[config.mk]
export PLATFORM = asap7
export DESIGN_NAME = axi_burst_read_master
export DESIGN_NICKNAME = d
export VERILOG_FILES = /design/src/rtl/axi_burst_read_master.sv
export SDC_FILE = /design/constraint.sdc
export NUM_CORES = 1
export LEC_CHECK = 0
export ABC_CLOCK_PERIOD_IN_PS = 2070
export BUFFER_PORTS_ARGS = -buffer_cell BUFx2_ASAP7_75t_R
export CORE_MARGIN = 1.5
export CORE_UTILIZATION = 45
export CORNER = WC
export DETAILED_ROUTE_END_ITERATION = 7
export GPL_TIMING_DRIVEN = 1
export PLACE_DENSITY = 0.71
export SYNTH_ARGS = -nofsm -noshare
export SYNTH_HDL_FRONTEND = slang
export SYNTH_SLANG_ARGS = --single-unit
[constraint.sdc]
# times in ps, capacitances in fF
create_clock -name M_AXI_ACLK -period 2070 [get_ports M_AXI_ACLK]
set_input_delay 103.5 -clock M_AXI_ACLK [delete_from_list [all_inputs] [get_ports M_AXI_ACLK]]
set_output_delay 103.5 -clock M_AXI_ACLK [all_outputs]
set_load 2 [all_outputs]
[src/rtl/axi_burst_read_master.sv]
// AXI4 read master: splits one host request into INCR bursts (capped length, never crossing 4KB)
// and streams the read data out. Define AXI_RD_RLAST_CHECK_EN to flag RLAST mismatches in ERROR.
module axi_burst_read_master #(
  parameter int C_M_AXI_BURST_LEN    = 256,
  parameter int C_M_AXI_ID_WIDTH     = 1,
  parameter int C_M_AXI_ADDR_WIDTH   = 32,
  parameter int C_M_AXI_DATA_WIDTH   = 16,
  parameter int C_M_AXI_ARUSER_WIDTH = 1,
  parameter int C_M_AXI_RUSER_WIDTH  = 1,
  parameter int C_XFER_LEN_WIDTH     = 16
) (
  input  logic                            M_AXI_ACLK,
  input  logic                            M_AXI_ARESET,
  input  logic                            INIT_AXI_TXN,
  input  logic [C_M_AXI_ADDR_WIDTH-1:0]   START_ADDR,
  input  logic [C_XFER_LEN_WIDTH-1:0]     XFER_BEATS,
  output logic                            TXN_DONE,
  output logic                            ERROR,
  output logic                            BUSY,
  output logic [C_M_AXI_ID_WIDTH-1:0]     M_AXI_ARID,
  output logic [C_M_AXI_ADDR_WIDTH-1:0]   M_AXI_ARADDR,
  output logic [7:0]                      M_AXI_ARLEN,
  output logic [2:0]                      M_AXI_ARSIZE,
  output logic [1:0]                      M_AXI_ARBURST,
  output logic                            M_AXI_ARLOCK,
  output logic [3:0]                      M_AXI_ARCACHE,
  output logic [2:0]                      M_AXI_ARPROT,
  output logic [3:0]                      M_AXI_ARQOS,
  output logic [C_M_AXI_ARUSER_WIDTH-1:0] M_AXI_ARUSER,
  output logic                            M_AXI_ARVALID,
  input  logic                            M_AXI_ARREADY,
  input  logic [C_M_AXI_ID_WIDTH-1:0]     M_AXI_RID,
  input  logic [C_M_AXI_DATA_WIDTH-1:0]   M_AXI_RDATA,
  input  logic [1:0]                      M_AXI_RRESP,
  input  logic                            M_AXI_RLAST,
  input  logic [C_M_AXI_RUSER_WIDTH-1:0]  M_AXI_RUSER,
  input  logic                            M_AXI_RVALID,
  output logic                            M_AXI_RREADY,
  output logic [C_M_AXI_DATA_WIDTH-1:0]   DOUT_DATA,
  output logic                            DOUT_VALID,
  output logic                            DOUT_LAST,
  input  logic                            DOUT_READY
);

  localparam int BYTES = C_M_AXI_DATA_WIDTH / 8;
  localparam int SIZE  = $clog2(BYTES);
  localparam int CW    = ((C_XFER_LEN_WIDTH > 13) ? C_XFER_LEN_WIDTH : 13) + 1;

  // state | meaning
  // IDLE  | wait for start edge ; CALC | size next burst ; ADDR | issue AR
  // DATA  | forward burst beats ; DONE | one-cycle completion pulse
  typedef enum logic [2:0] {S_IDLE, S_CALC, S_ADDR, S_DATA, S_DONE} state_t;
  state_t state, state_nxt;

  logic                          init_q;
  logic                          start_edge;
  logic [C_M_AXI_ADDR_WIDTH-1:0] addr;
  logic [C_XFER_LEN_WIDTH-1:0]   remaining;
  logic [8:0]                    burst_beats;
  logic [8:0]                    burst_left;
  logic [7:0]                    arlen;
  logic                          error;
  logic                          arvalid, rready, dout_valid, txn_done, busy;
  logic                          beat, burst_end;
  logic [12:0]                   to_boundary;
  logic [CW-1:0]                 rem_ext, cap_ext, bnd_ext, beats_calc;

  assign start_edge = INIT_AXI_TXN & ~init_q;
  assign beat       = M_AXI_RVALID & rready;
  assign burst_end  = beat && (burst_left == 9'd1);

  // Burst size: smallest of what is left, the burst cap and the room before the next 4KB page.
  always_comb begin
    to_boundary = 13'h1000 - {1'b0, addr[11:0]};
    rem_ext     = CW'(remaining);
    cap_ext     = CW'(C_M_AXI_BURST_LEN);
    bnd_ext     = CW'(to_boundary >> SIZE);
    beats_calc  = rem_ext;
    if (cap_ext < beats_calc) beats_calc = cap_ext;
    if (bnd_ext < beats_calc) beats_calc = bnd_ext;
  end

  always_ff @(posedge M_AXI_ACLK) begin
    if (M_AXI_ARESET) state <= S_IDLE;
    else              state <= state_nxt;
  end

  always_comb begin
    state_nxt  = state;
    arvalid    = 1'b0;
    rready     = 1'b0;
    dout_valid = 1'b0;
    txn_done   = 1'b0;
    busy       = 1'b1;
    case (state)
      S_IDLE: begin
        busy = 1'b0;
        if (start_edge) state_nxt = S_CALC;
      end
      S_CALC: state_nxt = (remaining == '0) ? S_DONE : S_ADDR;
      S_ADDR: begin
        arvalid = 1'b1;
        if (M_AXI_ARREADY) state_nxt = S_DATA;
      end
      S_DATA: begin
        rready     = DOUT_READY;
        dout_valid = M_AXI_RVALID;
        if (burst_end)
          state_nxt = (remaining != C_XFER_LEN_WIDTH'(1)) ? S_CALC : S_DONE;
      end
      S_DONE: begin
        txn_done  = 1'b1;
        state_nxt = S_IDLE;
      end
      default: state_nxt = S_IDLE;
    endcase
  end

  always_ff @(posedge M_AXI_ACLK) begin
    if (M_AXI_ARESET) begin
      init_q      <= 1'b0;
      addr        <= '0;
      remaining   <= '0;
      burst_beats <= '0;
      burst_left  <= '0;
      arlen       <= '0;
      error       <= 1'b0;
    end else begin
      init_q <= INIT_AXI_TXN;
      case (state)
        S_IDLE: begin
          if (start_edge) begin
            addr      <= START_ADDR & ~C_M_AXI_ADDR_WIDTH'(BYTES - 1);
            remaining <= XFER_BEATS;
            error     <= 1'b0;
          end
        end
        S_CALC: begin
          burst_beats <= 9'(beats_calc);
          burst_left  <= 9'(beats_calc);
          if (remaining != '0) arlen <= 8'(beats_calc - CW'(1));
        end
        S_DATA: begin
          if (beat) begin
            burst_left <= burst_left - 9'd1;
            remaining  <= remaining - C_XFER_LEN_WIDTH'(1);
            if (M_AXI_RRESP[1]) error <= 1'b1;
`ifdef AXI_RD_RLAST_CHECK_EN
            if (M_AXI_RLAST != (burst_left == 9'd1)) error <= 1'b1;
`endif
            if (burst_end)
              addr <= addr + (C_M_AXI_ADDR_WIDTH'(burst_beats) << SIZE);
          end
        end
        default: ;
      endcase
    end
  end

`ifdef AXI_RD_RLAST_CHECK_EN
  logic unused_inputs;
  assign unused_inputs = ^{M_AXI_RID, M_AXI_RUSER, M_AXI_RRESP[0]};
`else
  logic unused_inputs;
  assign unused_inputs = ^{M_AXI_RID, M_AXI_RUSER, M_AXI_RRESP[0], M_AXI_RLAST};
`endif

  assign TXN_DONE      = txn_done;
  assign ERROR         = error;
  assign BUSY          = busy;
  assign M_AXI_ARID    = '0;
  assign M_AXI_ARADDR  = addr;
  assign M_AXI_ARLEN   = arlen;
  assign M_AXI_ARSIZE  = 3'(SIZE);
  assign M_AXI_ARBURST = 2'b01;
  assign M_AXI_ARLOCK  = 1'b0;
  assign M_AXI_ARCACHE = 4'b0011;
  assign M_AXI_ARPROT  = 3'b000;
  assign M_AXI_ARQOS   = 4'b0000;
  assign M_AXI_ARUSER  = '0;
  assign M_AXI_ARVALID = arvalid;
  assign M_AXI_RREADY  = rready;
  assign DOUT_DATA     = M_AXI_RDATA;
  assign DOUT_VALID    = dout_valid;
  assign DOUT_LAST     = (state == S_DATA) && (burst_left == 9'd1) &&
                         (remaining == C_XFER_LEN_WIDTH'(1));

endmodule

==> key figures, run 1 <==
Power
  – Internal Pwr Total: 0.000154 W
  – Flop pwr share: 28.6%
  – Clock Power Share: 8.3%
  – Power density cells: 2970 mW/mm^2
  – Net Sw Frac: 43.1%
  – Peak VDD IR: 0.820 mV
  – Leak pwr: 1090 nW
  – Comb power frac: 63.1%
  – Net Sw Power: 0.000117 W

CTS
  – Clock root buffer: BUFx4
  – CTS Buffer Depth: 2
  – Clock-pin slew on the worst setup and hold paths: 35 ps
  – Htree depth: 3
  – # clock sinks: 78
  – Post-CTS Setup Inserts: 0
  – Num CTS Buffers: 9
  – Post-CTS sizing: 0
  – CTS tree: done
  – Worst-Skew Late Latency: 94 ps
  – Post-CTS Hold Fix Bufs: 0

Detailed routing
  – ANT nets after route: 0
  – DR DRC count: 0
  – Router iterations before antenna repair: 4
  – M4 WL post-DR: 197 um
  – M2 WL: 764 um
  – WL final: 2010 um
  – Vias per Instance: 7.57
  – Routed len/inst: 2.25 um
  – M3 wire len: 949 um
  – Via count: 6777
  – Initial DRC Count: 170

Timing
  – Final setup viols: 0
  – Slew Viols, Final: 0
  – Unrepaired setup endpoints after global routing: no
  – Final setup TNS: 0 ps
  – Period utilization: 58.3%
  – Worst-Margin Slew: 271 ps
  – Clock Skews: 6.84 ps
  – Minimum clock period: 1207 ps
  – Fmax: 829 MHz
  – Final Hold Viols: 0
  – Worst rel slew slack: 15.4%

Finish
  – Fraction of layout cells with a size suffix above 1: 32.7%
  – # diodes: 0
  – Final #Nets: 870
  – Synth-to-Final Area Change: 6.38%
  – Final Core Density: 49.2%
  – Commonest non-fill, non-tap cell in the layout: BUFx2
  – Most frequent cells in the layout: BUFx2, AO21x1, INVx1
  – Fillers: 1094

Critical path
  – Worst path bufs/invs: 1
  – Worst Path Required: 2146 ps
  – Worst Path Class, Setup: reg -> reg
  – Slowest-stage cell, CP: DFFHQNx1
  – Cells along the critical path: NOR2x1 -> FAx1 -> MAJx2 -> MAJx2 -> MAJx2 -> MAJx2 -> MAJx2 -> MAJx2 -> INVx1 -> FAx1 -> OR4x1 -> OR5x1 -> OR4x1 -> OR2x2 -> OR3x1 -> OR5x1 -> NOR2x1 -> AND2x2 -> AO32x1 -> AO22x1 -> AND2x2
  – Largest delay share family, worst path: simple AND/OR/NAND/NOR gates
  – CP Capture Type: flip-flop
  – Crit path top cell by count: MAJx2
  – Startpoint class of the critical path: flip-flop
  – R2R depth: 21
  – Critical path peak fanout: 10
  – Reg-to-reg endpoint: M_AXI_ARADDR[31]
  – Worst R2R Start: M_AXI_ARADDR[1]
  – R2r setup slk: 863 ps
  – Max incr delay on CP: 131 ps
  – Worst EP arrival: 1282 ps

Synthesis
  – Post-synthesis sequential area ratio: 26.5%
  – Adder-Cell Fraction of Synth Area: 2.39%
  – Mapped Cells: 756
  – Compound-Gate Fraction of Synth Area: 30.9%
  – XOR/XNOR Fraction of Synth Area: 3.75%
  – Simple-gate share of the synthesized area: 23.4%
  – Share of flip-flops with an asynchronous set or reset: 0%
  – Largest family of logic cells by synthesized area: compound AO/OA/AOI/OAI gates
  – Mapped Avg Cell Area: 0.114 sq um
  – Unique masters post-synth: 42
  – YS warnings: 1
  – Prevailing post-synth register cell: DFFHQNx1
  – Seq cells post-synth: 78
  – Post-synthesis cell area: 85.9 sq um

Global route
  – First-pass GRT wire length: 3110 um
  – Total grt overflow: 0
  – Number of global-route vias before repair: 6139
  – Largest net degree at the start of global routing: 90
  – Total global-route track usage: 8.48%

Die
  – Rows: 50
  – DIE AREA: 283 sq um
  – Die span in y: 16.8 um
  – Ports: 157
  – Starting Density: 46.2%
  – Core area: 186 sq um
  – DIE WIDTH: 16.8 um

Hold path
  – Hold Startpoint: INIT_AXI_TXN
  – Hold depth: 2
  – Worst hold path type: in -> reg
  – WHS Endpoint: init_q

Placement
  – Hpwl dp: 1460 um
  – IO buf count: 99
  – Final GP Congestion: 0.566

Run
  – Max-cap violations: 0

Run status
  – Outcome: completed
-- final cells by class --
| type | instances | area (sq um) | share of cell area (%) |
|---|---|---|---|
| tie | 20 | 0.875 | 0.957 |
| sequential | 78 | 22.7 | 24.9 |
| inverter | 86 | 3.78 | 4.13 |
| clock buffer | 14 | 1.59 | 1.74 |
| multi-input combinational | 493 | 51.9 | 56.8 |
| tap | 100 | 2.92 | 3.19 |
| timing repair buffer | 104 | 7.63 | 8.34 |
-- metrics by stage --
stage | hold slack [ps] | setup WS, ps | power (W) | area (sq um) | instances
global placement | 86.0 | 873 | 0.000249 | 89.8 | 881
detailed placement | 86.2 | 868 | 0.000250 | 89.8 | 881
finish | 38.0 | 863 | 0.000272 | 91.4 | 895
global route | 31.7 | 835 | 0.000283 | 91.4 | 895
CTS | 35.2 | 866 | 0.000271 | 91.4 | 895
floorplan | 82.6 | 942 | 0.000231 | 86.7 | 774
-- registers in the layout (all words and copies together) (netlist names) --
name          count
M_AXI_ARADDR     31
remaining        16
burst_beats       9
burst_left        9
M_AXI_ARLEN       8
state             3
ERROR             1
init_q            1
-- worst max path at each step --
stage,cells past startpoint,slack [ps],to,startpoint
floorplan,22,942,M_AXI_ARADDR[31],M_AXI_ARADDR[2]
global placement,21,873,M_AXI_ARADDR[31],M_AXI_ARADDR[1]
detailed placement,21,868,M_AXI_ARADDR[31],M_AXI_ARADDR[1]
CTS,21,866,M_AXI_ARADDR[31],M_AXI_ARADDR[1]
global route,21,835,M_AXI_ARADDR[31],M_AXI_ARADDR[1]
finish,21,863,M_AXI_ARADDR[31],M_AXI_ARADDR[1]
-- cell families (layout without fill, tap and decap cells) --
kind of cell / after synthesis / in the layout
other: 2 / 20
flip-flops: 78 / 78
XOR/XNOR: 20 / 20
AO/OA/AOI/OAI: 240 / 240
AND/OR/NAND/NOR: 219 / 219
adder cells (fa/ha/maj): 14 / 14
buffers and inverters: 183 / 204
-- cell usage after synthesis, types with 14 or more instances --
master,n,share of area (%)
OA21x2,20,2.4
DFFHQNx1,78,26
AOI21x1,22,3.0
BUFx2,87,7.4
OA211x2,25,3.4
NOR2x1,26,2.6
OR3x1,23,2.3
NAND2x1,33,3.4
AND4x1,15,1.8
AND2x2,50,5.1
XNOR2x2,16,3.0
INVx1,86,4.4
AO21x1,93,9.5
AO22x1,26,4.0
AO32x1,14,1.9
AND3x1,44,4.5
OAI21x1,17,2.3
-- power by group through the flow --
stage	logic (W)	registers [W]	clock network (W)
3_3_place_gp	0.000170	0.0000793	0
6_report	0.000171	0.0000779	0.0000225
3_5_place_dp	0.000171	0.0000791	0
2_1_floorplan	0.000158	0.0000730	0
4_1_cts	0.000171	0.0000776	0.0000227
5_1_grt	0.000180	0.0000791	0.0000239
-- worst reg2reg max path, stage delays in order, from the launching register on --
cell      delay [ps]
DFFHQNx1         131
NOR2x1            38
FAx1              44
MAJx2             53
MAJx2             47
MAJx2             45
MAJx2             47
MAJx2             45
MAJx2             45
INVx1             21
FAx1              52
OR4x1             76
OR5x1            101
OR4x1             73
OR2x2             48
OR3x1             66
OR5x1             93
NOR2x1            25
AND2x2            37
AO32x1            36
AO22x1            37
AND2x2            30
-- layer usage --
metal / vias up / GRT usage (%)
M7: - / 0
M6: 0 / 0.0221
M5: 2 / 3.08
M4: 121 / 2.05
M3: 411 / 16.4
M2: 3611 / 19.7
M1: 2632 / -
Power figures use the tool's default switching activity.
==> inputs of run 2 (changes only) <==
- ABC_CLOCK_PERIOD_IN_PS: 2070 -> 980
- PLACE_DENSITY: 0.71 -> 0.73
- clock period: 2070 -> 980 ps (I/O delays scaled with it)
==> run 2 against run 1 <==
The flow now finishes with violations (negative setup slack). Critical path depth unchanged. Non-clock buffer count up 23. Count of clock-buffer cells in the layout unchanged. Routed wire length up 1.7%. Design area up 2.7%. First-iteration DRC count up 10%. Cell count up 2.8%. Global-route usage up 0.063 points. Maximum frequency up 17%. Largest cell class unchanged.
==> key figures, run 2 (synthesis gave the netlist of run 1 again) <==
Power
  – Peak VDD IR: 1.99 mV (+140%)
  – Leak pwr: 1140 nW (+4.7%)
  – Total power: 0.000592 W (+120%)
  – Power density cells: 6310 mW/mm^2 (+110%)

CTS
  – Num CTS Buffers: 9 (unchanged)
  – Post-CTS sizing: 0 (unchanged)
  – Worst-Skew Late Latency: 96 ps (+2 ps)
  – CTS Buffer Depth: 2 (unchanged)
  – Htree depth: 3 (unchanged)
  – Clock-pin slew on the worst setup and hold paths: 40 ps (+4 ps)
  – # clock sinks: 78 (unchanged)
  – Clock root buffer: BUFx4
  – CTS tree: done

Timing
  – Final Hold Viols: 0 (unchanged)
  – Minimum clock period: 1035 ps (-172 ps)
  – Final setup TNS: -143 ps (-143 ps)
  – Final setup viols: 5 (+5)
  – Fmax: 966 MHz (+17%)
  – PnR worst setup slack: -54.7 ps (-918 ps)
  – Period utilization: 106% (+47 points)
  – Worst rel slew slack: 16.4% (+1.0 points)
  – Clock Skews: 6.60 ps (-0.235 ps)
  – Worst-Margin Slew: 267 ps (-3.20 ps)
  – Unrepaired setup endpoints after global routing: yes
  – Slew Viols, Final: 0 (unchanged)

Critical path
  – Crit path to: M_AXI_ARADDR[31]
  – Reg-to-reg endpoint: M_AXI_ARADDR[31]
  – Crit path launch: burst_beats[0]
  – Worst Path Required: 1056 ps (-1089 ps)
  – R2r setup slk: -55 ps (-918 ps)
  – Worst R2R Start: burst_beats[0]
  – Worst EP arrival: 1111 ps (-172 ps)
  – Startpoint class of the critical path: flip-flop
  – R2R depth: 21 (unchanged)
  – Worst Path Class, Setup: reg -> reg
  – Critical path peak fanout: 3 (-7)
  – CP Capture Type: flip-flop

Run status
  – Outcome: complete, but fails checks
  – Failing checks: negative setup slack

Finish
  – Synth-to-Final Area Change: 9.25%
  – # diodes: 0 (unchanged)
  – Most frequent cells in the layout: BUFx2, AO21x1, INVx1
  – Largest register FFs: 31 (unchanged)
  – Finished Layout Cells: 920 (+2.8%)
  – Commonest non-fill, non-tap cell in the layout: BUFx2
  – Final #Nets: 893 (+2.6%)
  – Fraction of layout cells with a size suffix above 1: 35.1% (+2.4 points)
  – Final Core Density: 50.5% (+1.3 points)

Global route
  – Largest net degree at the start of global routing: 90 (unchanged)
  – Total global-route track usage: 8.54% (+0.063 points)
  – First-pass GRT wire length: 3120 um (+0.55%)
  – Total grt overflow: 0 (unchanged)
  – Number of global-route vias before repair: 6241 (+1.7%)

Detailed routing
  – M4 WL post-DR: 204 um (+3.6%)
  – WL final: 2050 um (+1.7%)
  – Vias per Instance: 7.56 (-0.16%)
  – M3 wire len: 1010 um (+6.7%)
  – Router iterations before antenna repair: 4 (unchanged)
  – Initial DRC Count: 187 (+10%)
  – DR DRC count: 0 (unchanged)
  – Via count: 6955 (+2.6%)
  – Routed len/inst: 2.23 um (-1.0%)
  – ANT nets after route: 0 (unchanged)
  – M2 WL: 750 um (-1.8%)

Die
  – Starting Density: 46.2% (unchanged)
  – DIE AREA: 283 sq um (unchanged)
  – Die span in y: 16.8 um (unchanged)
  – Core area: 186 sq um (unchanged)
  – DIE WIDTH: 16.8 um (unchanged)
  – Rows: 50 (unchanged)
  – Ports: 157 (unchanged)

Placement
  – Post-Place Worst Slack: -66.4 ps (-935 ps)
  – IO buf count: 99 (unchanged)
  – Hpwl dp: 1490 um (+2.4%)
  – Final GP Congestion: 0.560 (-0.92%)
  – Placed Instances: 901 (+2.3%)

Run
  – Max-cap violations: 0 (unchanged)

Hold path
  – Worst hold path type: in -> reg
==> run 2: layout make-up <==
| cell class | instances | area [sq um] |
|---|---|---|
| sequential | 78 | 22.7 |
| inverter | 86 | 3.82 |
| fill | 1073 | 92.0 |
| multi-input combinational | 493 | 51.9 |
| clock inverter | 2 | 0.175 |
| tie | 20 | 0.875 |
| timing repair buffer | 127 | 9.32 |
| tap | 100 | 2.92 |
| clock buffer | 14 | 2.08 |
==> run 2: metrics by stage <==
stage / area (sq um) / hold WS (ps)
6_report: 93.9 / 6.85
5_1_grt: 93.9 / 2.50
4_1_cts: 93.7 / 2.48
3_5_place_dp: 91.4 / 88.0
3_3_place_gp: 91.4 / 87.9
2_1_floorplan: 86.9 / 60.0
==> run 2: repair_timing <==
item	4_1_cts	5_1_grt
hold endpoints to repair	1	1
setup buffers	0	1
hold buffers	1	1
pin swaps	11	0
endpoints found under the setup margin	5	7
==> run 2: critical path, stage by stage (launching register included) <==
cell and delay [ps]:
DFFHQNx1 101, NOR2x2 23, FAx1 32, MAJx2 47, MAJx2 43, MAJx2 44
MAJx2 45, MAJx2 44, MAJx2 44, INVx2 16, FAx1 31, OR4x1 68
OR5x1 80, OR4x1 64, OR2x2 41, OR3x1 52, OR5x1 77, NOR2x1 24
AND2x2 36, AO32x1 35, AO22x1 36, AND2x2 30
==> run 2: how the worst min path moves through the flow <==
stage                              start          endpoint  slack, ps  depth (start not counted)
final                     START_ADDR[30]  M_AXI_ARADDR[30]          7                          4
after floorplan             INIT_AXI_TXN            init_q         60                          1
after global placement      INIT_AXI_TXN            init_q         88                          2
after global routing      START_ADDR[30]  M_AXI_ARADDR[30]          2                          4
after CTS                   INIT_AXI_TXN            init_q          2                          3
after detailed placement    INIT_AXI_TXN            init_q         88                          2
==> run 2: per-layer routing <==
| metal | GRT usage, % | part of all wire, % | vias up |
|---|---|---|---|
| M2 | 19.0 | 37 | 3698 |
| M1 | - | - | 2681 |
| M7 | 0 | 0 | - |
| M4 | 2.58 | 10 | 125 |
| M5 | 2.13 | 3.9 | 4 |
| M3 | 17.5 | 49 | 447 |
| M6 | 0.0442 | 0 | 0 |
==> run 2: report_power, final <==
group          internal [W]  switching, W
clock             0.0000332     0.0000277
sequential         0.000128     0.0000304
combinational      0.000177      0.000194
total              0.000338      0.000252
